### src/rtl/video_fx_router_if.sv
// video_fx_router_if: base/effect pixel streams plus routing-config requests and status.
// master drives sources and selects; slave is the router.
interface video_fx_router_if #(
    parameter int NUM_FX = 4,
    parameter int SRC_W  = 3,
    parameter int H_W    = 11,
    parameter int V_W    = 10,
    parameter int PIX_W  = 24
);
    logic                    new_frame;
    logic [NUM_FX*SRC_W-1:0] fx_src;
    logic [SRC_W-1:0]        out_src;
    logic [H_W-1:0]          h_base;
    logic [V_W-1:0]          v_base;
    logic                    ad_base;
    logic [PIX_W-1:0]        pix_base;
    logic [NUM_FX*H_W-1:0]   h_from_fx;
    logic [NUM_FX*V_W-1:0]   v_from_fx;
    logic [NUM_FX-1:0]       ad_from_fx;
    logic [NUM_FX*PIX_W-1:0] pix_from_fx;
    logic [NUM_FX*H_W-1:0]   h_to_fx;
    logic [NUM_FX*V_W-1:0]   v_to_fx;
    logic [NUM_FX-1:0]       ad_to_fx;
    logic [NUM_FX*PIX_W-1:0] pix_to_fx;
    logic [H_W-1:0]          h_out;
    logic [V_W-1:0]          v_out;
    logic                    ad_out;
    logic [PIX_W-1:0]        pix_out;
    logic                    config_pending;
    logic                    config_error;

    modport master (
        output new_frame, fx_src, out_src, h_base, v_base, ad_base, pix_base,
               h_from_fx, v_from_fx, ad_from_fx, pix_from_fx,
        input  h_to_fx, v_to_fx, ad_to_fx, pix_to_fx, h_out, v_out, ad_out, pix_out,
               config_pending, config_error
    );
    modport slave (
        input  new_frame, fx_src, out_src, h_base, v_base, ad_base, pix_base,
               h_from_fx, v_from_fx, ad_from_fx, pix_from_fx,
        output h_to_fx, v_to_fx, ad_to_fx, pix_to_fx, h_out, v_out, ad_out, pix_out,
               config_pending, config_error
    );
endinterface

### src/rtl/video_fx_router.sv
// video_fx_router: routes base and effect-return streams to effect inputs and the output stage;
// new routing is range/loop-checked in the background and committed on a frame boundary.
module video_fx_router #(
    parameter int NUM_FX = 4,
    parameter int SRC_W  = 3,
    parameter int H_W    = 11,
    parameter int V_W    = 10,
    parameter int PIX_W  = 24
) (
    input logic              clk_pixel,
    input logic              rst,
    video_fx_router_if.slave vfx
);
    localparam int CFG_W = (NUM_FX + 1) * SRC_W;
    localparam int CNT_W = $clog2(NUM_FX + 1);
    localparam int NSRC  = 2 ** SRC_W;
    localparam logic [1:0] IDLE  = 2'd0;
    localparam logic [1:0] CHECK = 2'd1;
    localparam logic [1:0] ARMED = 2'd2;

    // Destination j selects at [j*SRC_W +: SRC_W]; j == NUM_FX is the output stream.
    logic [CFG_W-1:0] req, cand_q, cand_d, act_q, act_d;
    logic [1:0] state_q, state_d;
    logic [NUM_FX-1:0] reach_q, reach_d, reach_nx;
    logic [CNT_W-1:0] cnt_q, cnt_d;
    logic pend_q, pend_d, err_q, err_d;
    logic [NSRC-1:0] reach_ext;
    logic change, in_range, valid;

    logic [NSRC-1:0][H_W-1:0]   h_src;
    logic [NSRC-1:0][V_W-1:0]   v_src;
    logic [NSRC-1:0]            ad_src;
    logic [NSRC-1:0][PIX_W-1:0] pix_src;
    logic [NUM_FX:0][H_W-1:0]   h_q;
    logic [NUM_FX:0][V_W-1:0]   v_q;
    logic [NUM_FX:0]            ad_q;
    logic [NUM_FX:0][PIX_W-1:0] pix_q;

    assign req    = {vfx.out_src, vfx.fx_src};
    assign change = req != cand_q;
    assign valid  = in_range && (&reach_nx);

    // Source 0 (base) is always reachable; out-of-range sources never are.
    always_comb begin
        reach_ext = '0;
        reach_ext[NUM_FX:0] = {reach_q, 1'b1};
        reach_nx = reach_q;
        in_range = 1'b1;
        for (int i = 0; i <= NUM_FX; i++)
            in_range &= cand_q[i*SRC_W +: SRC_W] <= SRC_W'(NUM_FX);
        for (int i = 0; i < NUM_FX; i++)
            reach_nx[i] = reach_q[i] | reach_ext[cand_q[i*SRC_W +: SRC_W]];
    end

    always_comb begin
        state_d = state_q;
        cand_d  = cand_q;
        act_d   = act_q;
        reach_d = reach_q;
        cnt_d   = cnt_q;
        pend_d  = pend_q;
        err_d   = err_q;
        if (change) begin
            cand_d  = req;
            reach_d = '0;
            cnt_d   = '0;
            state_d = CHECK;
            pend_d  = 1'b0;
        end else if (state_q == CHECK) begin
            reach_d = reach_nx;
            cnt_d   = cnt_q + CNT_W'(1);
            if (cnt_q == CNT_W'(NUM_FX - 1)) begin
                state_d = valid ? ARMED : IDLE;
                pend_d  = valid;
                err_d   = err_q | !valid;
            end
        end else if (state_q == ARMED && vfx.new_frame) begin
            act_d   = cand_q;
            pend_d  = 1'b0;
            err_d   = 1'b0;
            state_d = IDLE;
        end
    end

    always_ff @(posedge clk_pixel) begin
        if (rst) begin
            state_q <= IDLE;
            cand_q  <= '0;
            act_q   <= '0;
            reach_q <= '0;
            cnt_q   <= '0;
            pend_q  <= 1'b0;
            err_q   <= 1'b0;
        end else begin
            state_q <= state_d;
            cand_q  <= cand_d;
            act_q   <= act_d;
            reach_q <= reach_d;
            cnt_q   <= cnt_d;
            pend_q  <= pend_d;
            err_q   <= err_d;
        end
    end

    always_comb begin
        h_src   = '0;
        v_src   = '0;
        ad_src  = '0;
        pix_src = '0;
        h_src[NUM_FX:0]   = {vfx.h_from_fx, vfx.h_base};
        v_src[NUM_FX:0]   = {vfx.v_from_fx, vfx.v_base};
        ad_src[NUM_FX:0]  = {vfx.ad_from_fx, vfx.ad_base};
        pix_src[NUM_FX:0] = {vfx.pix_from_fx, vfx.pix_base};
    end

    // Mux on act_d so a commit takes effect on the very edge that samples new_frame.
    always_ff @(posedge clk_pixel) begin
        if (rst) begin
            h_q   <= '0;
            v_q   <= '0;
            ad_q  <= '0;
            pix_q <= '0;
        end else begin
            for (int j = 0; j <= NUM_FX; j++) begin
                h_q[j]   <= h_src[act_d[j*SRC_W +: SRC_W]];
                v_q[j]   <= v_src[act_d[j*SRC_W +: SRC_W]];
                ad_q[j]  <= ad_src[act_d[j*SRC_W +: SRC_W]];
                pix_q[j] <= ad_src[act_d[j*SRC_W +: SRC_W]] ? pix_src[act_d[j*SRC_W +: SRC_W]] : '0;
            end
        end
    end

    assign vfx.h_to_fx        = h_q[NUM_FX-1:0];
    assign vfx.v_to_fx        = v_q[NUM_FX-1:0];
    assign vfx.ad_to_fx       = ad_q[NUM_FX-1:0];
    assign vfx.pix_to_fx      = pix_q[NUM_FX-1:0];
    assign vfx.h_out          = h_q[NUM_FX];
    assign vfx.v_out          = v_q[NUM_FX];
    assign vfx.ad_out         = ad_q[NUM_FX];
    assign vfx.pix_out        = pix_q[NUM_FX];
    assign vfx.config_pending = pend_q;
    assign vfx.config_error   = err_q;
endmodule

### src/flat_wrapper.sv
// flat-port wrapper written by rule: the top's interface ports become plain ports
module video_fx_router_flat 
#(
    parameter int NUM_FX = 4,
    parameter int SRC_W  = 3,
    parameter int H_W    = 11,
    parameter int V_W    = 10,
    parameter int PIX_W  = 24
)
  (clk_pixel, rst, vfx_new_frame, vfx_fx_src, vfx_out_src, vfx_h_base, vfx_v_base, vfx_ad_base, vfx_pix_base, vfx_h_from_fx, vfx_v_from_fx, vfx_ad_from_fx, vfx_pix_from_fx, vfx_h_to_fx, vfx_v_to_fx, vfx_ad_to_fx, vfx_pix_to_fx, vfx_h_out, vfx_v_out, vfx_ad_out, vfx_pix_out, vfx_config_pending, vfx_config_error);
  video_fx_router_if #(.NUM_FX(NUM_FX), .SRC_W(SRC_W), .H_W(H_W), .V_W(V_W), .PIX_W(PIX_W)) vfx_i ();
  input logic clk_pixel;
  input logic rst;
  input wire logic [$bits(vfx_i.new_frame)-1:0] vfx_new_frame;
  input wire logic [$bits(vfx_i.fx_src)-1:0] vfx_fx_src;
  input wire logic [$bits(vfx_i.out_src)-1:0] vfx_out_src;
  input wire logic [$bits(vfx_i.h_base)-1:0] vfx_h_base;
  input wire logic [$bits(vfx_i.v_base)-1:0] vfx_v_base;
  input wire logic [$bits(vfx_i.ad_base)-1:0] vfx_ad_base;
  input wire logic [$bits(vfx_i.pix_base)-1:0] vfx_pix_base;
  input wire logic [$bits(vfx_i.h_from_fx)-1:0] vfx_h_from_fx;
  input wire logic [$bits(vfx_i.v_from_fx)-1:0] vfx_v_from_fx;
  input wire logic [$bits(vfx_i.ad_from_fx)-1:0] vfx_ad_from_fx;
  input wire logic [$bits(vfx_i.pix_from_fx)-1:0] vfx_pix_from_fx;
  output wire logic [$bits(vfx_i.h_to_fx)-1:0] vfx_h_to_fx;
  output wire logic [$bits(vfx_i.v_to_fx)-1:0] vfx_v_to_fx;
  output wire logic [$bits(vfx_i.ad_to_fx)-1:0] vfx_ad_to_fx;
  output wire logic [$bits(vfx_i.pix_to_fx)-1:0] vfx_pix_to_fx;
  output wire logic [$bits(vfx_i.h_out)-1:0] vfx_h_out;
  output wire logic [$bits(vfx_i.v_out)-1:0] vfx_v_out;
  output wire logic [$bits(vfx_i.ad_out)-1:0] vfx_ad_out;
  output wire logic [$bits(vfx_i.pix_out)-1:0] vfx_pix_out;
  output wire logic [$bits(vfx_i.config_pending)-1:0] vfx_config_pending;
  output wire logic [$bits(vfx_i.config_error)-1:0] vfx_config_error;
  assign vfx_i.new_frame = vfx_new_frame;
  assign vfx_i.fx_src = vfx_fx_src;
  assign vfx_i.out_src = vfx_out_src;
  assign vfx_i.h_base = vfx_h_base;
  assign vfx_i.v_base = vfx_v_base;
  assign vfx_i.ad_base = vfx_ad_base;
  assign vfx_i.pix_base = vfx_pix_base;
  assign vfx_i.h_from_fx = vfx_h_from_fx;
  assign vfx_i.v_from_fx = vfx_v_from_fx;
  assign vfx_i.ad_from_fx = vfx_ad_from_fx;
  assign vfx_i.pix_from_fx = vfx_pix_from_fx;
  assign vfx_h_to_fx = vfx_i.h_to_fx;
  assign vfx_v_to_fx = vfx_i.v_to_fx;
  assign vfx_ad_to_fx = vfx_i.ad_to_fx;
  assign vfx_pix_to_fx = vfx_i.pix_to_fx;
  assign vfx_h_out = vfx_i.h_out;
  assign vfx_v_out = vfx_i.v_out;
  assign vfx_ad_out = vfx_i.ad_out;
  assign vfx_pix_out = vfx_i.pix_out;
  assign vfx_config_pending = vfx_i.config_pending;
  assign vfx_config_error = vfx_i.config_error;
  video_fx_router #(.NUM_FX(NUM_FX), .SRC_W(SRC_W), .H_W(H_W), .V_W(V_W), .PIX_W(PIX_W)) u_core (.clk_pixel(clk_pixel), .rst(rst), .vfx(vfx_i));
endmodule
### config.mk
export PLATFORM = asap7
export DESIGN_NAME = video_fx_router_flat
export DESIGN_NICKNAME = d
export VERILOG_FILES = /design/src/rtl/video_fx_router_if.sv /design/src/rtl/video_fx_router.sv /design/src/flat_wrapper.sv
export SDC_FILE = /design/constraint.sdc
export NUM_CORES = 1
export LEC_CHECK = 0
export ABC_AREA = 1
export BUFFER_PORTS_ARGS = -buffer_cell BUFx4_ASAP7_75t_R
export CORE_UTILIZATION = 39
export CORNER = TC
export DETAILED_ROUTE_END_ITERATION = 7
export PLACE_DENSITY = 0.7
export RECOVER_POWER = 50
export SYNTH_ARGS = -nofsm -noshare
export SYNTH_HDL_FRONTEND = slang
export SYNTH_SLANG_ARGS = --single-unit
### constraint.sdc
# times in ps, capacitances in fF
create_clock -name clk_pixel -period 780 [get_ports clk_pixel]
set_clock_uncertainty 15 [all_clocks]
set_input_delay 78 -clock clk_pixel [delete_from_list [all_inputs] [get_ports clk_pixel]]
set_output_delay 78 -clock clk_pixel [all_outputs]
set_load 2 [all_outputs]
==> results of run 1 <==
[layer usage]
metal	vias to the layer above	global-route usage [%]
M4	413	4.88
M2	18400	29.8
M7	-	0
M1	12200	-
M6	0	0
M3	2773	25.9
M5	2	3.69
[worst min-delay path by stage]
stage	to	cells after the start	from
after floorplan	u_core.vfx.config_error	1	u_core.vfx.config_error
after global placement	u_core.vfx.config_error	1	u_core.vfx.config_error
after detailed placement	u_core.vfx.config_error	1	u_core.vfx.config_error
after CTS	u_core.vfx.v_out[2]	4	vfx_v_from_fx[32]
after global routing	u_core.cand_q[3]	3	vfx_fx_src[3]
final	u_core.cand_q[3]	3	vfx_fx_src[3]
[critical path, delay by kind of cell (launching register included)]
| kind | cells | cell delay [ps] |
|---|---|---|
| compound gates | 4 | 82 |
| buf+inv | 3 | 120 |
| flops | 1 | 54 |
| simple gates | 5 | 233 |
[Yosys cell counts, types with 15 or more instances]
master and count:
AND2x2 20, AO21x1 107, AOI21x1 855, BUFx2 330
BUFx3 27, DFFHQNx1 270, INVx1 381, NAND2x1 598
NAND2x2 17, NAND3x1 17, NOR2x1 101, NOR2x2 78
NOR3x1 122, OA21x2 94, OAI21x1 367, OR3x1 25
OR4x1 90, XNOR2x2 15, XOR2x2 15
[registers in the layout (all words and copies together), names as in the netlist]
signal,cells
u_core.vfx.pix_to_fx,96
u_core.vfx.h_to_fx,44
u_core.vfx.v_to_fx,40
u_core.vfx.pix_out,24
u_core.act_q,15
u_core.cand_q,15
u_core.vfx.h_out,11
u_core.vfx.v_out,10
u_core.ad_q,5
u_core.reach_q,4
u_core.cnt_q,3
u_core.state_q,1
u_core.vfx.config_error,1
u_core.vfx.config_pending,1
[metrics by stage]
stage / hold slack, ps / setup WS (ps) / cell area (um^2) / std cells
final: 13.4 / 174 / 452 / 4098
after global routing: 7.86 / 159 / 452 / 4098
after CTS: 5.62 / 190 / 451 / 4097
after detailed placement: 38.4 / 181 / 441 / 4046
after global placement: 38.3 / 178 / 441 / 4046
after floorplan: 36.4 / 340 / 406 / 3580
[area by class of cell]
| cell class | count | area [um^2] | area share [%] |
|---|---|---|---|
| multi-input cells | 2535 | 279 | 61.7 |
| well taps | 298 | 8.69 | 1.92 |
| clock buffers | 31 | 8.24 | 1.82 |
| clock inverters | 5 | 1.02 | 0.226 |
| flip-flops and latches | 270 | 78.7 | 17.4 |
| inverters | 386 | 16.9 | 3.75 |
| repair buffers | 573 | 59.2 | 13.1 |
[cells by family (layout without fill, tap and decap cells)]
| kind of cell | count (synthesis) | in the layout | synth area share (%) |
|---|---|---|---|
| AO/OA/AOI/OAI | 1426 | 1426 | 39.8 |
| AND/OR/NAND/NOR | 1079 | 1079 | 27.6 |
| buffers and inverters | 775 | 995 | 11.9 |
| flip-flops | 270 | 270 | 19.4 |
| XOR/XNOR | 30 | 30 | 1.18 |
[power breakdown]
group	total (mW)	switching [mW]	internal, mW
Combinational	0.264	0.148	0.116
Clock	0.402	0.176	0.226
Sequential	0.434	0.00935	0.424
Total	1.10	0.334	0.766
==> results.yml, run 1 <==
synthesis:
  post_synth_inst_count: 3580
  post_synthesis_instance_area_um2: 406
  synthesis.yosys.warnings: 1
  synth_top_cell_area_share_pct: 24.6
  synthDominantAreaCellType: "AOI21x1"
  synth_top_cells_by_area: "AOI21x1, DFFHQNx1, NAND2x1"
  synth-async-reset-ratio_pct: 0
  synth-seq-cells: 270
  ys_dominant_reg_cell: "DFFHQNx1"
  netlist-cell-type-count: 30
  synth_area_per_cell_um2: 0.113
  yosysSeqAreaShare_pct: 19.4
  synth.net_count: 3828
sta:
  report.final.hold_viol_count: 0
  report.final.setup_viol: 0
  timing_worst_slew_pin_value_ps: 407
  grt_setup_unrepaired: "no"
  final.period_utilization_pct: 77.7
  finalWorstPathRequiredPeriod_ps: 606
  fin_setup_tns_ps: 0
  slew_viol_final: 45
  relSlewSlack_pct: -27.3
  fmax_mhz: 1650
cts:
  clk-insertion-delay-late_ps: 96
  numClockSinks: 270
  post_cts_resized: 0
  ctsHoldBuffers: 15
  cts_made_buffers: 20
  clk_pin_slew_worst_paths_ps: 19
  cts_tree: "built"
  cts_htree_levels: 1
  clock_tree.buffer_depth: 3
  ctsRootBufferMaster: "BUFx8"
  cts.repair_timing.setup_buffer_count: 0
die:
  boundaryPins: 480
  die-area_um2: 1170
  fp-row-count: 119
  die_h_um: 34.3
  die_w_um: 34.3
  coreArea_um2: 1040
  initial_utilization_pct: 39.2
critical_path:
  setup.worst_path.end_class: "register"
  startpoint_type: "register"
  startpoint: "u_core.vfx.config_pending"
  worst-path-max-fanout: 63
  data_arrival_at_the_endpoint_of_the_critical_path_ps: 673
  endpoint: "u_core.vfx.h_to_fx[1]"
  reg2regPathDepth: 12
  path_cells: "INVx1, AND3x1, BUFx6f, NOR2x1, AO21x1, NAND2x2, NAND2x2, BUFx3, NAND2x1, AOI21x1, AOI21x1, OAI21x1"
  cpMaxStageDelayCell: "AND3x1"
  reg2reg_slack_ps: 174
  worstPathRequired_ps: 847
  max_stage_delay_ps: 102
  timing.rr.end: "u_core.vfx.h_to_fx[1]"
  r2r-start: "u_core.vfx.config_pending"
  worst-setup-path-type: "reg2reg"
routing:
  post_drt_via_cell_ratio: 8.24
  detailed_router_iteration_count_before_antenna_repair: 4
  routedLengthm2_um: 4650
  ant_nets: 0
  drc: 0
  wire_per_inst_um: 3.25
  routed_wl_um: 13300
  dr_total_vias: 33800
  first_iter_violations: 445
  dr_wl_m4_um: 1830
  detailroute.wirelength.m3_um: 6230
cells_and_area:
  final_core_utilization_pct: 43.6
  fin_nets: 4034
  area_delta_synth_final_pct: 11.2
  final_common_cell: "AOI21x1"
  layout.filler_cells: 5407
  final_layout_size_suffix_gt1_share_pct: 22.7
  layout_common_cells: "AOI21x1, NAND2x1, BUFx4"
  antenna_cells_inserted: 0
placed_design:
  detailedPlacementHpwl_um: 9400
  placement.io_buffers: 479
  gp_congestion: 0.586
grt:
  grt_max_degree: 81
  vias_in_the_first_global_route: 29500
  global_route_wire_length_before_repair_um: 19100
  gr-total-overflow: 0
  groute.usage.overall_pct: 13.2
power:
  leakage_nw: 402
  max-vdd-ir-drop_mv: 1.65
  power.total_mw: 1.10
  pwr_density_cell_nw_per_um2: 2440
status:
  violated_checks: "max-slew violations"
  outcome: "complete, but fails checks"
job:
  cap_violations: 0
min_path:
  holdCritPathClass: "in2reg"
No activity file was read; power rests on OpenSTA's default activity.
==> run 2: changes to the inputs <==
- ABC_AREA: 1 -> 0
- PLACE_DENSITY: 0.7 -> 0.72
- clock period: 780 -> 565 ps (I/O delays scaled with it)
==> run 2 against run 1 <==
Against the previous run: worst hold slack got worse by 11 ps; the run ends with max-slew violations, negative setup slack unresolved; sequential cell count did not move; non-clock buffer count grew 117; power up 26%; utilization rose by 4.3 points; critical path type unchanged; largest power group unchanged; wire length decreased by 22%.
==> results.yml, run 2 <==
min_path:
  holdCritPathClass: "in2reg"
  holdPathEnd: "u_core.vfx.pix_to_fx[72]"
  worst_hold_path_startpoint: "vfx_pix_from_fx[72]"
  min_delay_path_depth: 4
power:
  p_clk_share_pct: 35.1
  p_sw_uw: 376
  switching_share_pct: 27.2
  internal_power_mw: 1.01
  pwr_density_cell_nw_per_um2: 3950
  max-vdd-ir-drop_mv: 3.29
  power_frac_seq_pct: 43.2
  power_frac_comb_pct: 21.7
  leakage_nw: 344
status:
  violated_checks: "max-slew violations, negative setup slack"
  outcome: "complete, but fails checks"
die:
  boundaryPins: 480
  die_w_um: 29.1
  coreArea_um2: 730
  fp-row-count: 100
  die-area_um2: 846
  initial_utilization_pct: 39.2
  die_h_um: 29.1
cells_and_area:
  layout.filler_cells: 3630
  final_layout_size_suffix_gt1_share_pct: 39.5
  layout.area.seq_um2: 78.8
  final_common_cell: "BUFx4"
  antenna_cells_inserted: 0
  area_delta_synth_final_pct: 22.2
  layout_common_cells: "BUFx4, AO21x1, AND3x1"
  post-route-cell-area_um2: 350
  final_core_utilization_pct: 47.9
  largest_register_ffs: 96
  fin_nets: 3258
  final_cells: 3272
  multi_input_comb_area_um2: 179
routing:
  dr_total_vias: 27600
  post_drt_via_cell_ratio: 8.42
  detailroute.wirelength.m3_um: 4710
  routedLengthm2_um: 3390
  routed_wl_um: 10400
  dr_wl_m4_um: 1540
  first_iter_violations: 561
  ant_nets: 0
  drc: 0
  detailed_router_iteration_count_before_antenna_repair: 5
  wire_per_inst_um: 3.19
critical_path:
  r2r-start: "u_core.cand_q[14]"
  path_cells: "XNOR2x2, OR4x1, OR5x1, BUFx3, NAND2x2, NAND2x1, BUFx10, AO21x1, AO32x1, AO21x1, BUFx2"
  data_arrival_at_the_endpoint_of_the_critical_path_ps: 648
  critPathMostFrequentCell: "AO21x1"
  setup.worst_path.end_class: "register"
  reg2reg_slack_ps: -13
  worst-path-max-fanout: 90
  reg2regPathDepth: 11
  worst-setup-path-type: "reg2reg"
  startpoint_type: "register"
  cpMaxStageDelayCell: "DFFHQNx1"
  worstPathRequired_ps: 635
  max_stage_delay_ps: 75
  timing.rr.end: "u_core.vfx.v_to_fx[27]"
placed_design:
  gp_congestion: 0.595
  placed_cells_incl_taps: 3100
  placed_cell_area_um2: 332
  detailedPlacementHpwl_um: 7110
  placement.io_buffers: 479
cts:
  clk_pin_slew_worst_paths_ps: 18
  cts_made_buffers: 18
  cts_htree_levels: 1
  cts_tree: "built"
  clk-insertion-delay-late_ps: 93
  numClockSinks: 270
  clock_tree.buffer_depth: 3
  ctsRootBufferMaster: "BUFx8"
job:
  cap_violations: 0
synthesis:
  synthMostInstantiatedCell: "AO21x1"
  synth_area_per_cell_um2: 0.113
  synth_top_cells_by_area: "DFFHQNx1, AO21x1, AND3x1"
  synth_comb_area_leader: "compound AO/OA/AOI/OAI gates"
  ys_dominant_reg_cell: "DFFHQNx1"
  synth_compound_gate_area_share_pct: 35.0
  synth-simple-area-share_pct: 25.7
  yosysSeqAreaShare_pct: 27.5
  synth.net_count: 2775
  synth.cells.most_frequent: "AO21x1, AND3x1, AND2x2"
  netlist-cell-type-count: 35
  synthDominantAreaCellType: "DFFHQNx1"
  post_synth_xor_area_fraction_pct: 1.67
  synth-seq-cells: 270
  post_synth_inst_count: 2527
  synth-async-reset-ratio_pct: 0
  post_synthesis_instance_area_um2: 286
  synthAdderAreaFrac_pct: 0
  synth_top_cell_area_share_pct: 27.5
  synthesis.yosys.warnings: 1
sta:
  report.final.hold_viol_count: 0
  fmax_mhz: 1730
  slew_viol_final: 6
  fin_setup_tns_ps: -22.8
  relSlewSlack_pct: -0.454
  grt_setup_unrepaired: "no"
  report.final.setup_viol: 3
  final.period_utilization_pct: 102
  finalWorstPathRequiredPeriod_ps: 578
  final.setup.worst_slack_ps: -12.6
  timing_worst_slew_pin_value_ps: 321
grt:
  global_route_wire_length_before_repair_um: 14900
  gr-total-overflow: 0
  grt_max_degree: 91
  vias_in_the_first_global_route: 24900
  groute.usage.overall_pct: 14.1
-- run 2: cell types whose count changed in the layout (fill, tap and decap cells not counted), sizes merged, moves of 83 or more --
cell / delta
BUF: +110
NOR3: -118
OR4: -83
OAI21: -363
NOR2: -167
INV: -130
AND2: +257
NAND2: -391
AOI21: -756
AO21: +357
AND3: +279
AO32: +85
AOI22: +96
-- run 2: stage by stage --
stage | setup WS (ps) | hold slack [ps] | power (mW)
floorplan | 109 | 47.3 | 0.760
global placement | 43.8 | 52.1 | 0.893
detailed placement | 38.0 | 52.8 | 0.895
CTS | 29.2 | 0.0797 | 1.38
global route | 1.15 | 0.606 | 1.41
finish | -12.6 | 2.58 | 1.38
-- run 2: metal layers --
layer  up-vias  part of all wire, %  track usage, %
M6           2                0.048          0.0216
M2       14200                   32            31.0
M1        9656                    -               -
M7           -                    0          0.0261
M4         657                   15            4.43
M5           8                  7.5            6.50
M3        2993                   45            27.1
-- run 2: what timing repair did --
item | in CTS | in global routing
endpoints found under the hold margin | 203 | 2
endpoints found under the setup margin | 0 | 11
resized for setup | 0 | 8
hold buffers | 137 | 1
setup buffers | 0 | 3
-- run 2: critical path, delay by kind of cell (launching register included) --
kind / cells / cell delay, ps
xor gates and xnor gates: 1 / 43
and+or+nand+nor: 4 / 122
DFF: 1 / 75
AOI/OAI and AO/OA: 3 / 116
buffers and inverters: 3 / 98
-- run 2: cell type report --
class	count	area share, %
clock buffers	24	1.90
clock inverters	7	0.346
inverters	254	3.18
multi-input cells	1776	51.0
flip-flops and latches	270	22.5
well taps	251	2.09
repair buffers	690	18.9
-- run 2: how the worst max path moves through the flow --
stage                            startpoint                  endpoint  slack (ps)  cells after the start
after floorplan            u_core.cand_q[8]  u_core.vfx.pix_to_fx[78]         109                     12
after global placement       vfx_out_src[0]    u_core.vfx.pix_out[16]          44                     10
after detailed placement     vfx_out_src[0]    u_core.vfx.pix_out[15]          38                     10
after CTS                 u_core.cand_q[13]    u_core.vfx.pix_out[13]          29                      9
after global routing       u_core.cand_q[3]    u_core.vfx.v_to_fx[27]           1                     11
final                     u_core.cand_q[14]    u_core.vfx.v_to_fx[27]         -13                     11
-- run 2: power by group through the flow --
| stage | logic [mW] | registers (mW) | clock network, mW |
|---|---|---|---|
| floorplan | 0.149 | 0.611 | 0 |
| global placement | 0.278 | 0.615 | 0 |
| detailed placement | 0.281 | 0.615 | 0 |
| CTS | 0.298 | 0.598 | 0.486 |
| global route | 0.310 | 0.597 | 0.501 |
| finish | 0.300 | 0.597 | 0.485 |
-- run 2: cells by family after synthesis --
logic type                Yosys count
xor gates and xnor gates           29
AOI/OAI and AO/OA                 916
and+or+nand+nor                   831
buffers and inverters             481
DFF                               270
==> run 3: changes to the inputs <==
- TNS_END_PERCENT: default -> 20
- clock period: 565 -> 610 ps (I/O delays scaled with it)
==> run 3 against run 2 <==
Against the previous run: the flow still finishes with violations (max-slew violations, negative setup slack); utilization shrank 0.91 points; via count down 1.6%; combinational power decreased by 10%; largest cell class unchanged; sequential cell count did not move; cell count down 2.4%; design area down 1.9%; clock power is 8.5% lower; non-clock buffer count down 80; sequential share of layout area is 0.42 points higher; global-route usage about the same.
==> results.yml, run 3 (synthesis gave the netlist of run 2 again) <==
routing:
  drc: 0
  detailed_router_iteration_count_before_antenna_repair: 5
  routed_wl_um: 10500
  ant_nets: 0
  wire_per_inst_um: 3.28
  dr_total_vias: 27100
  first_iter_violations: 623
  post_drt_via_cell_ratio: 8.49
die:
  die-area_um2: 846
  die_h_um: 29.1
  fp-row-count: 100
  coreArea_um2: 730
  initial_utilization_pct: 39.2
  boundaryPins: 480
  die_w_um: 29.1
cells_and_area:
  largest_register_ffs: 96
  area_delta_synth_final_pct: 19.9
  antenna_cells_inserted: 0
  fin_nets: 3178
  final_core_utilization_pct: 47.0
  final_layout_size_suffix_gt1_share_pct: 37.7
  layout_common_cells: "BUFx4, AO21x1, AND3x1"
  final_common_cell: "BUFx4"
  post-route-cell-area_um2: 343
sta:
  fmax_mhz: 1630
  grt_setup_unrepaired: "no"
  finalWorstPathRequiredPeriod_ps: 613
  slew_viol_final: 28
  timing_worst_slew_pin_value_ps: 361
  final.setup.worst_slack_ps: -2.63
  final.period_utilization_pct: 100
  report.final.setup_viol: 3
  report.final.hold_viol_count: 0
  relSlewSlack_pct: -12.8
min_path:
  min_delay_path_depth: 3
  holdCritPathClass: "in2reg"
placed_design:
  placement.io_buffers: 479
  gp_congestion: 0.591
  dpl_worst_slack_ps: 65.8
  detailedPlacementHpwl_um: 6960
  placed_cell_area_um2: 330
power:
  leakage_nw: 336
  max-vdd-ir-drop_mv: 2.69
  internal_power_uw: 927
  power_frac_seq_pct: 43.7
  pwr_density_cell_nw_per_um2: 3690
  power_frac_comb_pct: 21.3
  p_clk_share_pct: 35.0
  p_sw_uw: 340
  switching_share_pct: 26.8
job:
  cap_violations: 0
cts:
  cts_htree_levels: 1
  cts_tree: "built"
  ctsRootBufferMaster: "BUFx8"
  clk_pin_slew_worst_paths_ps: 18
  clock_tree.buffer_depth: 3
  cts_made_buffers: 18
  numClockSinks: 270
  clk-insertion-delay-late_ps: 95
grt:
  grt_max_degree: 110
  groute.usage.overall_pct: 14.1
  global_route_wire_length_before_repair_um: 14800
  gr-total-overflow: 0
  vias_in_the_first_global_route: 24500
critical_path:
  reg2regPathDepth: 11
  worstPathRequired_ps: 672
  data_arrival_at_the_endpoint_of_the_critical_path_ps: 675
  worst-setup-path-type: "reg2reg"
  startpoint_type: "register"
  worst-path-max-fanout: 90
  setup.worst_path.end_class: "register"
status:
  violated_checks: "max-slew violations, negative setup slack"
  outcome: "complete, but fails checks"
[run 3: cell count changes in the layout (fill, tap and decap cells not counted), sizes merged]
cell and change:
BUF -76, CKINVDC -1, INV -3
[run 3: path summary, 6_finish.rpt]
path | from | end | slack, ps
worst min-delay path | vfx_v_from_fx[34] | u_core.vfx.v_to_fx[4] | 5
worst max register to register | u_core.cand_q[1] | u_core.vfx.v_to_fx[18] | -3
worst min register to register | u_core.reach_q[1] | u_core.reach_q[1] | 52
worst max-delay path | u_core.cand_q[1] | u_core.vfx.v_to_fx[18] | -3
[run 3: layout make-up]
type	count	area, um^2
fill	3564	387
timing repair buffer	610	60.3
tap	251	7.32
sequential	270	78.8
clock inverter	3	0.496
clock buffer	28	6.93
inverter	254	11.1
multi-input combinational	1776	178
[run 3: layer usage]
metal | wire length, um | part of all wire [%] | up-vias | track usage, %
M3 | 4760 | 45 | 2997 | 27.4
M1 | - | - | 9495 | -
M7 | 0 | 0 | - | 0
M2 | 3400 | 33 | 14000 | 31.1
M4 | 1530 | 15 | 628 | 4.23
M5 | 775 | 7.4 | 10 | 6.30
M6 | 0 | 0 | 8 | 0
[run 3: worst max-delay path: stages (launching register included)]
cell and delay, ps:
DFFHQNx1 77, XOR2x2 46, AND4x1 43, AND5x2 55
NAND2x1 21, BUFx3 47, NAND2x1 33, BUFx10 38
AO21x1 48, AO32x1 25, AO21x1 18, BUFx2 18
[run 3: power groups by stage]
stage          registers, mW  logic (mW)  clock network [mW]
4_1_cts                0.554       0.268               0.443
3_3_place_gp           0.570       0.256                   0
5_1_grt                0.554       0.279               0.459
3_5_place_dp           0.570       0.259                   0
2_1_floorplan          0.566       0.138                   0
6_report               0.554       0.270               0.444
[run 3: what timing repair did]
item | 4_1_cts | 5_1_grt
hold endpoints to repair | 144 | 0
hold buffers | 75 | 0
setup endpoints to repair | 0 | 6
setup buffers | 0 | 4
resized for setup | 0 | 4
[run 3: through the flow]
step	total power [mW]	instances	hold WS [ps]	setup TNS (ps)
2_1_floorplan	0.704	2527	47.3	0
3_3_place_gp	0.826	3082	51.3	0
3_5_place_dp	0.829	3082	52.3	0
4_1_cts	1.27	3188	0.0324	0
5_1_grt	1.29	3192	0.882	0
6_report	1.27	3192	4.92	-5.53
